--- src/rtl/hazard_ctrl.sv ---
// rtl/hazard_ctrl.sv - pipeline hazard controller: load-use stall, redirect flush, memory-wait freeze
// Mealy control outputs with a RUN/MEM_WAIT/ERROR state register and saturating counters.
module hazard_ctrl #(
  parameter int CNT_W       = 16,
  parameter int MEM_TIMEOUT = 255
) (
  input  logic             CLOCK,
  input  logic             RESET,
  input  logic [4:0]       rs_D,
  input  logic [4:0]       rt_D,
  input  logic             uses_rt_D,
  input  logic             RegWrite_E,
  input  logic             MemtoReg_E,
  input  logic [4:0]       regD_E,
  input  logic             Branch_D,
  input  logic             taken_D,
  input  logic             Jump_D,
  input  logic             mem_req_M,
  input  logic             mem_ready_M,
  output logic             Stall_F,
  output logic             Stall_D,
  output logic             Flush_D,
  output logic             Bubble_E,
  output logic             Freeze,
  output logic             err,
  output logic [CNT_W-1:0] stall_cnt,
  output logic [CNT_W-1:0] flush_cnt
);

  localparam int WAIT_W = (MEM_TIMEOUT < 1) ? 1 : $clog2(MEM_TIMEOUT + 1);
  localparam logic [WAIT_W-1:0] WAIT_MAX = WAIT_W'(MEM_TIMEOUT);
  localparam logic [CNT_W-1:0]  CNT_MAX  = '1;

  typedef enum logic [1:0] {
    S_RUN      = 2'd0,
    S_MEM_WAIT = 2'd1,
    S_ERROR    = 2'd2
  } state_t;

  state_t            state_q, state_d;
  logic [WAIT_W-1:0] wait_q, wait_d;
  logic [CNT_W-1:0]  stall_cnt_q, stall_cnt_d;
  logic [CNT_W-1:0]  flush_cnt_q, flush_cnt_d;
  logic              err_q, err_d;

  logic hz_lu, mem_stall, redirect;
  logic run_freeze, run_stall, run_bubble, run_flush;
  logic stall_f_c, stall_d_c, flush_c, bubble_c, freeze_c;

  assign hz_lu = MemtoReg_E & RegWrite_E & (regD_E != 5'd0) &
                 ((regD_E == rs_D) | (uses_rt_D & (regD_E == rt_D)));
  assign mem_stall = mem_req_M & ~mem_ready_M;
  assign redirect  = (Branch_D & taken_D) | Jump_D;

  // Priority: memory stall over load-use over redirect; a suppressed redirect simply reappears later.
  assign run_freeze = mem_stall;
  assign run_stall  = mem_stall | hz_lu;
  assign run_bubble = ~mem_stall & hz_lu;
  assign run_flush  = ~mem_stall & ~hz_lu & redirect;

  always_comb begin
    state_d   = state_q;
    wait_d    = wait_q;
    stall_f_c = 1'b0;
    stall_d_c = 1'b0;
    flush_c   = 1'b0;
    bubble_c  = 1'b0;
    freeze_c  = 1'b0;
    case (state_q)
      S_RUN: begin
        freeze_c  = run_freeze;
        stall_f_c = run_stall;
        stall_d_c = run_stall;
        bubble_c  = run_bubble;
        flush_c   = run_flush;
        if (mem_stall) begin
          state_d = S_MEM_WAIT;
          wait_d  = '0;
        end
      end
      S_MEM_WAIT: begin
        if (mem_ready_M) begin
          // The access completes now: release in the same cycle and let RUN rules decide.
          freeze_c  = run_freeze;
          stall_f_c = run_stall;
          stall_d_c = run_stall;
          bubble_c  = run_bubble;
          flush_c   = run_flush;
          state_d   = S_RUN;
          wait_d    = '0;
        end else begin
          freeze_c  = 1'b1;
          stall_f_c = 1'b1;
          stall_d_c = 1'b1;
          if (wait_q == WAIT_MAX) begin
            state_d = S_ERROR;
          end else begin
            wait_d = wait_q + WAIT_W'(1);
          end
        end
      end
      S_ERROR: begin
        freeze_c  = 1'b1;
        stall_f_c = 1'b1;
        stall_d_c = 1'b1;
      end
      default: begin
        state_d = S_RUN;
        wait_d  = '0;
      end
    endcase
    if (RESET) begin
      stall_f_c = 1'b0;
      stall_d_c = 1'b0;
      flush_c   = 1'b0;
      bubble_c  = 1'b0;
      freeze_c  = 1'b0;
    end
  end

  always_comb begin
    stall_cnt_d = stall_cnt_q;
    flush_cnt_d = flush_cnt_q;
    if (stall_d_c && (stall_cnt_q != CNT_MAX)) stall_cnt_d = stall_cnt_q + CNT_W'(1);
    if (flush_c && (flush_cnt_q != CNT_MAX)) flush_cnt_d = flush_cnt_q + CNT_W'(1);
    err_d = err_q | (state_d == S_ERROR);
  end

  always_ff @(posedge CLOCK or posedge RESET) begin
    if (RESET) begin
      state_q     <= S_RUN;
      wait_q      <= '0;
      stall_cnt_q <= '0;
      flush_cnt_q <= '0;
      err_q       <= 1'b0;
    end else begin
      state_q     <= state_d;
      wait_q      <= wait_d;
      stall_cnt_q <= stall_cnt_d;
      flush_cnt_q <= flush_cnt_d;
      err_q       <= err_d;
    end
  end

  assign Stall_F   = stall_f_c;
  assign Stall_D   = stall_d_c;
  assign Flush_D   = flush_c;
  assign Bubble_E  = bubble_c;
  assign Freeze    = freeze_c;
  assign err       = err_q;
  assign stall_cnt = stall_cnt_q;
  assign flush_cnt = flush_cnt_q;

endmodule

--- config.mk ---
export PLATFORM = asap7
export DESIGN_NAME = hazard_ctrl
export DESIGN_NICKNAME = d
export VERILOG_FILES = /design/src/rtl/hazard_ctrl.sv
export SDC_FILE = /design/constraint.sdc
export NUM_CORES = 1
export LEC_CHECK = 0
export CAP_MARGIN = 20
export CORE_AREA = 1 1 6.6 12.2
export CORNER = TC
export DETAILED_ROUTE_END_ITERATION = 8
export DIE_AREA = 0 0 7.6 13.2
export DONT_BUFFER_PORTS = 1
export GPL_ROUTABILITY_DRIVEN = 0
export PLACE_DENSITY = 0.79
export SLEW_MARGIN = 30
export SYNTH_ARGS = -nofsm -noshare
export SYNTH_HDL_FRONTEND = slang
export SYNTH_SLANG_ARGS = --single-unit
--- constraint.sdc ---
# times in ps, capacitances in fF
create_clock -name CLOCK -period 610 [get_ports CLOCK]
set_clock_uncertainty 5 [all_clocks]
set_input_delay 61 -clock CLOCK [delete_from_list [all_inputs] [get_ports CLOCK]]
set_output_delay 61 -clock CLOCK [all_outputs]
set_load 5 [all_outputs]
# [Yosys cells after proc, flatten, opt, wreduce, memory -nomap -nowiden]
# Cells that the tools add are included.
[totals] inputBits=25 word_cells=60 reg_bits=43 out_inout_bits=38
[classes] n_mux=20 add_sub_neg=3 n_eq_ne=10 n_reduce_logical=5 bitwise=17
[ops] op="adder 16 x 1 -> 16 bit, second input constant" count=2
[ops] op="!= test 16 bit, second input constant" count=2
[ops] op="2-to-1 mux 8 bit" count=3
[ops] op="case mux 8 bit (3 select lines)" count=1
[ops] op="== test 5 bit" count=2
[ops] op="bitwise AND 1 bit" count=9
[ops] op="adder 8 x 1 -> 8 bit, second input constant" count=1
[ops] op="== test 8 bit, second input constant" count=1
[ops] op="2-to-1 mux 1 bit" count=8
[ops] op="2-to-1 mux 2 bit" count=3
[ops] op="case mux 1 bit (3 select lines)" count=2
[ops] op="case mux 2 bit (3 select lines)" count=1
[ops] op="nonzero test 5 bit" count=1
[ops] op="== test 2 bit, second input constant" count=2
[ops] op="NOT 1 bit" count=4
[ops] op="bitwise OR 1 bit" count=4
[ops] op="case mux 1 bit (2 select lines)" count=2
[ops] op="!= test 3 bit, second input constant" count=1
[ops] op="AND reduction 3 bit" count=1
[ops] op="== test 2 x 1 -> 1 bit, second input constant" count=1
[ops] op="logical AND 1 bit" count=2
[ops] op="logical NOT 2 bit" count=1
[ops] op="!= test 2 bit, second input constant" count=1

# [Logic depth before layout (Yosys ltp)]
# Gate-level depths: netlist of run 1.
[logic_depth] depth_word=11 ltp_mapped=8 mapped_depth_nobuf=6

# [Worst setup path before layout of run 1]
# OpenSTA, ideal clock, no wires.
[synth_path] path_kind="input-to-reg" start="in RESET" end="reg stall_cnt_q[12] (netlist: stall_cnt[12])" cell_stages=7 setup_time_ps=27.9 path_buffers=1 arrival_ps=408.2 path_slack_ps=169.0 required_time_ps=577.1 path_cell_list="INVx1 AND2x2 OA21x2 AO22x2 BUFx3 AND3x1 XNOR2x1"
[synth_via] elab_chain_cells=2
[synth_lines] element="start, declared" line_no="8" source="input logic RESET,"
[synth_lines] element="2-to-1 mux 1 bit" line_no="112" source="if (RESET) begin"
[synth_lines] element="logical AND 1 bit" line_no="124" source="if (stall_d_c && (stall_cnt_q != CNT_MAX)) stall_cnt_d = stall_cnt_q + CNT_W'(1);"
[synth_lines] element="end signal, assigned" line_no="139" source="stall_cnt_q <= stall_cnt_d;"
[synth_lines] element="end, declared" line_no="42" source="logic [CNT_W-1:0] stall_cnt_q, stall_cnt_d;"
# No other way between the ends.
# A chain may end at the register's enable or synchronous reset.

# [Worst setup path in the final report of run 1]
[layout_path] start="reg state_q[0]" end="out Flush_D"
[layout_via] elab_chain_cells=3 word_cells_on_any_way=4 classes_between="eq/ne: 1; mux: 2; reduce/logical: 1"
[layout_lines] element="start, declared" line_no="40" source="state_t state_q, state_d;"
[layout_lines] element="start signal, assigned" line_no="137" source="state_q <= state_d;"
[layout_lines] element="== test 2 x 1 -> 1 bit / logical NOT 2 bit (equally long branches)" line_no="69" source="case (state_q)"
[layout_lines] element="case mux 1 bit (2 select lines) *" line_no="69"
[layout_lines] element="2-to-1 mux 1 bit *" line_no="112"
[layout_lines] element="end, declared" line_no="22" source="output logic Flush_D,"
# Mark *: on every way between the ends. The rest lies on a longest branch, timed or not.

==> flow_summary.ini, run 1 <==
[clock_tree]
cts.sinks = 43
clk_latency_ps = 59
root_buffer = BUFx4
clk_pin_slew_ps = 24
cts_buffer_depth = 2
cts_setup_buffers = 0
cts_resized = 0
cts_buffers = 5
cts_hold_buf = 0
h-tree-depth = 2
cts_tree = done

[worst_setup_path]
reg2reg_slack_ps = 251
end_kind = primary output
r2r-start = flush_cnt[0]
arrival_ps = 357
startpoint = state_q[0]
start_kind = register
cp.required_ps = 544
cp_max_fo = 19
r2r_end = flush_cnt[9]
crit_type = reg2out
rr_worst_depth = 6
crit_end = Flush_D

[synth]
synthTopCellsByArea = DFFASRHQNx1 (44%), XNOR2x2 (12%), INVx1 (5.9%)
synth.most_common_cell = INVx1
syn_area_um2 = 37.2
async_flop_share_pct = 100
ys_types = 33
syn_avg_cell_area_um2 = 0.144
synthCells = 258
yosys.area.top_type = DFFASRHQNx1
ys_warn_count = 1
synthTopCellsByCount = INVx1 (50), DFFASRHQNx1 (43), XNOR2x2 (27), OR3x1 (16), NOR2x1 (15)
synth-seq-cells = 43
yosysSeqAreaShare_pct = 43.8
synth_top_area_share_pct = 43.8
synthFlopType = DFFASRHQNx1

[route]
drcViolationCount = 0
post_drt_via_cell_ratio = 6.21
dr.first_iter.drc_count = 25
wl_m3_um = 364
m2_length_um = 184
totalWireLength_um = 648
firstDrtPassIters = 3
final_antenna_net_count = 0
vias = 2383
wl_m4_um = 60
avgRoutedWirePerCell_um = 1.69

[sta]
rsz0062_at_grt = no
drv_slew = 0
hold_viol = 0
setup_viol = 0
min_period_over_period_pct = 69.3
worst_pin_slew_ps = 156
fmax_mhz = 2360
min_period_ps = 423
slew-limit-headroom_pct = 51.3
setup-tns-final_ps = 0

[finish]
fillCellCount = 345
antenna_cells = 0
final_cell_area_um2 = 41.8
layout.nets = 326
final_util_pct = 67.9
area_growth_pct = 12.3
drive_gt1_share_pct = 20.9

[pwr]
powerDensity_mw_per_mm2 = 5300
leakage_nw = 27.0
peakVddDrop_mv = 3.63

[die]
pin_count = 63
dieArea_um2 = 100
coreArea_um2 = 61.6
die_w_um = 7.60
fp-row-count = 41
die_y_um = 13.2
initial_core_util_pct = 60.4

[placed_design]
place_hpwl_um = 510
placed_area_um2 = 40.9
port_buffers = 0

[flow_run]
cap_violations = 0

[outcome]
status = complete, no violations

[global_route]
busiest_layer = M3
grt_max_degree = 44
grt_pass1_vias = 2351
grt_pass1_wl_um = 1060
use_m4_pct = 3.86
use_m2_pct = 13.4
grt_util_m3_pct = 18.5
grt.overflow.total = 0
grt_usage_pct = 8.15

[hold_path]
hold_class = in2async
cell families after synthesis:
kind of cell	synth area share (%)
compound gates	12.6
xor+xnor	12.6
other cells	0.118
flops	43.8
simple gates	23.4
buf+inv	7.56
metrics by stage:
step                cells  power (W)  hold WS, ps  setup WS (ps)
global placement      376   0.000171         52.9            253
detailed placement    376   0.000172         53.7            251
finish                384   0.000221         12.5            187
CTS                   384   0.000223         18.5            189
global route          384   0.000230         17.1            174
floorplan             300   0.000166         51.3            169
layout make-up:
type | count | area (um^2) | area share (%)
tap | 82 | 2.39 | 5.72
clock inverter | 1 | 0.0875 | 0.209
multi-input combinational | 157 | 18.1 | 43.2
sequential | 43 | 16.3 | 39.0
clock buffer | 7 | 0.787 | 1.88
timing repair buffer | 1 | 0.0875 | 0.209
tie | 43 | 1.88 | 4.50
inverter | 50 | 2.20 | 5.27
metal layers:
layer | share of wire (%) | vias to the layer above
M1 | - | 900
M2 | 28 | 1323
M3 | 56 | 125
M4 | 9.3 | 35
M5 | 5.9 | 0
M6 | 0 | 0
M7 | 0 | -
worst max-delay path, cell delays in order (launching register included):
cell and delay (ps):
DFFASRHQNx1 90, AOI21x1 30, OR4x1 42, AO21x1 69, INVx1 60
cell usage in the layout, fill, tap and decap left out, drive strengths merged, types with 3 or more instances in the layout:
| master | netlist | layout |
|---|---|---|
| AND5 | 3 | 3 |
| DFFASRHQN | 43 | 43 |
| OR4 | 13 | 13 |
| NOR2 | 16 | 16 |
| AO21 | 9 | 9 |
| OAI21 | 4 | 4 |
| AND3 | 7 | 7 |
| BUF | 7 | 8 |
| OR5 | 6 | 6 |
| XNOR2 | 29 | 29 |
| AND4 | 7 | 7 |
| AND2 | 4 | 4 |
| INV | 50 | 51 |
| OR2 | 9 | 9 |
| TIEHI | 1 | 43 |
| NAND2 | 4 | 4 |
| AOI21 | 10 | 10 |
| OA21 | 6 | 6 |
| OR3 | 16 | 16 |
power by group:
| part | leakage (nW) | switching [W] | internal (W) | total (W) |
|---|---|---|---|---|
| Combinational | 18.4 | 0.0000485 | 0.0000239 | 0.0000724 |
| Clock | 1.07 | 0.0000275 | 0.0000241 | 0.0000516 |
| Sequential | 7.45 | 0.0000137 | 0.0000837 | 0.0000974 |
state kept, by name, indices dropped and copies added (netlist names):
signal	count
err	1
stall_cnt	16
state_q	2
flush_cnt	16
wait_q	8
how the worst min path moves through the flow:
stage,from,depth (start not counted),to,slack (ps)
floorplan,wait_q[7],1,wait_q[7],51
global placement,wait_q[7],1,wait_q[7],53
detailed placement,wait_q[7],1,wait_q[7],54
CTS,mem_req_M,3,state_q[0],19
global route,RESET,2,state_q[1],17
finish,RESET,2,stall_cnt[15],13
Power figures use the tool's default switching activity.
==> run 2: changes to the inputs <==
Clock period 610 ps to 400 ps, I/O delays scaled along.
==> flow_summary.ini, run 2 (synthesis gave the netlist of run 1 again) <==
[clock_tree]
root_buffer = BUFx4
cts.sinks = 43
cts_resized = 0
h-tree-depth = 2
clk_latency_ps = 58
clk_pin_slew_ps = 25
cts_buffer_depth = 2
cts_tree = done
cts_buffers = 5

[flow_run]
cap_violations = 0

[worst_setup_path]
crit_path_max_incr_delay_ps = 90
end_kind = primary output
cp_max_fo = 19
arrival_ps = 322
reg2reg_slack_ps = 47
r2r-start = flush_cnt[0]
r2r_end = flush_cnt[9]
path_cells = AOI21x1, OR4x1, AO21x1, BUFx3, INVx1
rr_worst_depth = 6
crit_type = reg2out
crit_slowest_cell = DFFASRHQNx1
cp.required_ps = 355
start_kind = register

[pwr]
peakVddDrop_mv = 6.46
powerDensity_mw_per_mm2 = 8020
leakage_nw = 27.5

[finish]
antenna_cells = 0
fillCellCount = 336
layout_commonest_cell = INVx1
layout.nets = 330
area_growth_pct = 13.2
drive_gt1_share_pct = 21.9
seq_area_um2 = 16.3
multi_input_area_um2 = 18.1
final_cell_mix = INVx1 (49), DFFASRHQNx1 (43), TIEHIx1 (43), XNOR2x2 (27), OR3x1 (16)

[die]
dieArea_um2 = 100
die_w_um = 7.60
fp-row-count = 41
die_y_um = 13.2
pin_count = 63
coreArea_um2 = 61.6
initial_core_util_pct = 60.4

[global_route]
grt.overflow.total = 0
grt_usage_pct = 8.01
grt_pass1_vias = 2324
grt_max_degree = 44
grt_pass1_wl_um = 1060

[route]
m2_length_um = 194
wl_m4_um = 58
avgRoutedWirePerCell_um = 1.66
post_drt_via_cell_ratio = 6.18
wl_m3_um = 362
final_antenna_net_count = 0
totalWireLength_um = 643
firstDrtPassIters = 4
dr.first_iter.drc_count = 57
drcViolationCount = 0
vias = 2396

[sta]
setup_viol = 0
rsz0062_at_grt = no
fin_ws_ps = 32.6
min_period_over_period_pct = 91.8
drv_slew = 0
hold_viol = 0
setup-tns-final_ps = 0
slew-limit-headroom_pct = 59.0
fmax_mhz = 2720
min_period_ps = 367
worst_pin_slew_ps = 131

[hold_path]
hold_end = wait_q[7]
hold-path-cell-count = 2
hold_class = in2reg
hold_start = mem_ready_M

[placed_design]
post-place-ws_ps = 50.5
port_buffers = 0
place_hpwl_um = 517

[outcome]
status = complete, no violations
==> run 2: cell count changes in the layout (fill, tap and decap cells not counted) <==
cell	delta
BUFx2	+2
BUFx3	+1
INVx3	+1
INVx4	-1
INVx5	+1
==> run 2: routing by layer <==
layer / GRT usage [%] / vias to the layer above / part of all wire [%]
M1: - / 908 / -
M2: 14.1 / 1322 / 30
M6: 0 / 0 / 0
M3: 18.8 / 129 / 56
M5: 2.70 / 0 / 4.4
M7: 0 / - / 0
M4: 3.12 / 37 / 9.0
==> run 2: layout make-up <==
type	instances	area share [%]
Tie cell	43	4.47
Clock buffer	6	1.70
Inverter	50	5.23
Clock inverter	2	0.416
Timing Repair Buffer	5	0.935
Tap cell	82	5.68
Multi-Input combinational cell	157	42.9
Sequential cell	43	38.7
==> run 2: power breakdown <==
group | total, W | switching [W] | leakage [nW] | internal, W
Sequential | 0.000149 | 0.0000208 | 7.45 | 0.000128
Clock | 0.0000793 | 0.0000435 | 1.11 | 0.0000358
Combinational | 0.000110 | 0.0000731 | 18.9 | 0.0000366
Total | 0.000338 | 0.000137 | 27.5 | 0.000200
==> run 2: stage by stage <==
step           utilization, %  instance area [um^2]  std cells  hold WS [ps]  power [W]
3_5_place_dp             66.6                  41.0        377          52.7   0.000262
4_1_cts                  68.4                  42.1        388          2.39   0.000339
6_report                 68.4                  42.1        388          4.17   0.000338
2_1_floorplan               -                  39.1        300          51.3   0.000252
5_1_grt                  68.4                  42.1        388          2.50   0.000350
3_3_place_gp             66.6                  41.0        377          53.0   0.000261
==> run 2: worst max-delay path, delay by kind of cell (launching register included) <==
kind	cells	cell delay [ps]
compound gates	2	54
buf+inv	2	72
flops	1	90
simple gates	1	42
==> run 2: repair_timing <==
action                                 CTS  global route
endpoints found under the hold margin    4             0
hold buffers                             3             0
setup buffers                            0             0
==> run 2: how the worst max path moves through the flow <==
stage,from,endpoint,depth (start not counted)
floorplan,RESET,stall_cnt[12],7
global placement,flush_cnt[0],flush_cnt[9],6
detailed placement,flush_cnt[0],flush_cnt[9],6
CTS,state_q[0],Flush_D,5
global route,state_q[0],Flush_D,5
finish,state_q[0],Flush_D,5
==> run 3: changes to the inputs <==
Settings changed: PLACE_DENSITY 0.79 to unset, PLACE_DENSITY_LB_ADDON set to 0.12.
==> flow_summary.ini, run 3 (synthesis gave the netlist of run 1 again) <==
[pwr]
p_seq_share_pct = 44.2
total_power_w = 0.000337
switching_power_w = 0.000136
p_clk_share_pct = 23.1
power_frac_comb_pct = 32.7
sw_frac_of_total_pct = 40.3
leakage_nw = 27.6
powerDensity_mw_per_mm2 = 7980
peakVddDrop_mv = 6.10
p_int_w = 0.000201

[global_route]
grt_util_m3_pct = 18.5
use_m4_pct = 3.37
grt_pass1_vias = 2435
grt_pass1_wl_um = 1060
grt.overflow.total = 0
busiest_layer = M3
use_m2_pct = 13.0
grt_usage_pct = 7.95
grt_max_degree = 42

[worst_setup_path]
start_kind = register
r2r-start = flush_cnt[0]
path_delay_family = flip-flops
cp_max_fo = 14
crit_path_max_incr_delay_ps = 91
crit_slowest_cell = DFFASRHQNx1
startpoint = state_q[0]
cp.depth = 4
rr_worst_depth = 6
crit_end = Flush_D
path_buf_inv = 1
reg2reg_slack_ps = 42
end_kind = primary output
path_cells = AOI21x1, OR4x1, AO21x1, INVx1
crit_type = reg2out
cp.required_ps = 355
r2r_end = flush_cnt[9]
arrival_ps = 334

[clock_tree]
cts_buffer_depth = 2
cts_resized = 0
clk_pin_slew_ps = 24
cts_hold_buf = 5
cts_buffers = 5
cts_setup_buffers = 0
cts.sinks = 43
h-tree-depth = 2
root_buffer = BUFx4
clk_latency_ps = 57
cts_tree = done

[placed_design]
port_buffers = 0
dp.cells = 377
place_hpwl_um = 508
post-place-ws_ps = 45.9

[sta]
slew-limit-headroom_pct = 61.9
setup-tns-final_ps = 0
rsz0062_at_grt = no
drv_slew = 0
min_period_ps = 379
setup_viol = 0
worst_pin_slew_ps = 122
fmax_mhz = 2640
hold_viol = 0
min_period_over_period_pct = 94.7
fin_ws_ps = 21.4

[die]
die_w_um = 7.60
coreArea_um2 = 61.6
dieArea_um2 = 100
pin_count = 63
fp-row-count = 41
initial_core_util_pct = 60.4
die_y_um = 13.2

[route]
post_drt_via_cell_ratio = 6.10
avgRoutedWirePerCell_um = 1.63
drcViolationCount = 0
firstDrtPassIters = 4
dr.first_iter.drc_count = 40
vias = 2379
final_antenna_net_count = 0
totalWireLength_um = 635

[flow_run]
cap_violations = 0

[finish]
layout_commonest_cell = INVx1
antenna_cells = 0
finalNonFillerCells = 390
area_growth_pct = 13.5
final_util_pct = 68.6
final_cell_mix = INVx1 (49), DFFASRHQNx1 (43), TIEHIx1 (43), XNOR2x2 (27), OR3x1 (16)
layout.nets = 332
fillCellCount = 354
drive_gt1_share_pct = 22.4

[hold_path]
hold_class = in2reg
hold-path-cell-count = 2

[outcome]
status = complete, no violations
run 3: cell types whose count changed in the layout (fill, tap and decap cells not counted), sizes merged:
cell and change:
BUF +3, INV -1
run 3: worst register-to-register path, stage by stage, from the launching register on:
cell         delay, ps
DFFASRHQNx1         78
OR3x1               48
OR4x1               56
OR3x1               59
NOR2x2              38
OR5x1               37
XNOR2x2             23
run 3: worst min path at each step:
stage	from	end	slack, ps
final	mem_ready_M	wait_q[7]	4
after global routing	mem_ready_M	wait_q[7]	3
after CTS	mem_ready_M	wait_q[7]	4
after detailed placement	RESET	stall_cnt[14]	19
after global placement	RESET	stall_cnt[14]	19
after floorplan	wait_q[7]	wait_q[7]	51
run 3: layer usage:
metal | routed length [um] | part of all wire (%)
M3 | 358 | 56
M5 | 40 | 6.3
M6 | 0 | 0
M4 | 53 | 8.3
M7 | 0 | 0
M2 | 181 | 29
run 3: stage by stage:
stage,cell area [um^2],hold WS [ps]
after floorplan,39.1,51.3
after global placement,41.0,19.4
after detailed placement,41.0,19.4
after CTS,42.2,4.31
after global routing,42.2,3.38
final,42.2,4.37
run 3: final cells by class:
| cell class | count | area (um^2) | area share [%] |
|---|---|---|---|
| Tap cell | 82 | 2.39 | 5.66 |
| Timing Repair Buffer | 7 | 0.539 | 1.28 |
| Clock inverter | 1 | 0.0875 | 0.207 |
| Multi-Input combinational cell | 157 | 18.1 | 42.7 |
| Sequential cell | 43 | 16.3 | 38.6 |
| Tie cell | 43 | 1.88 | 4.45 |
| Clock buffer | 7 | 0.787 | 1.86 |
| Inverter | 50 | 2.20 | 5.21 |
run 3: power by group through the flow:
stage               Combinational [W]  Sequential [W]  Clock [W]
detailed placement           0.000110        0.000152          0
floorplan                    0.000104        0.000149          0
global placement             0.000109        0.000152          0
global route                 0.000115        0.000150  0.0000831
finish                       0.000110        0.000149  0.0000779
CTS                          0.000111        0.000149  0.0000796
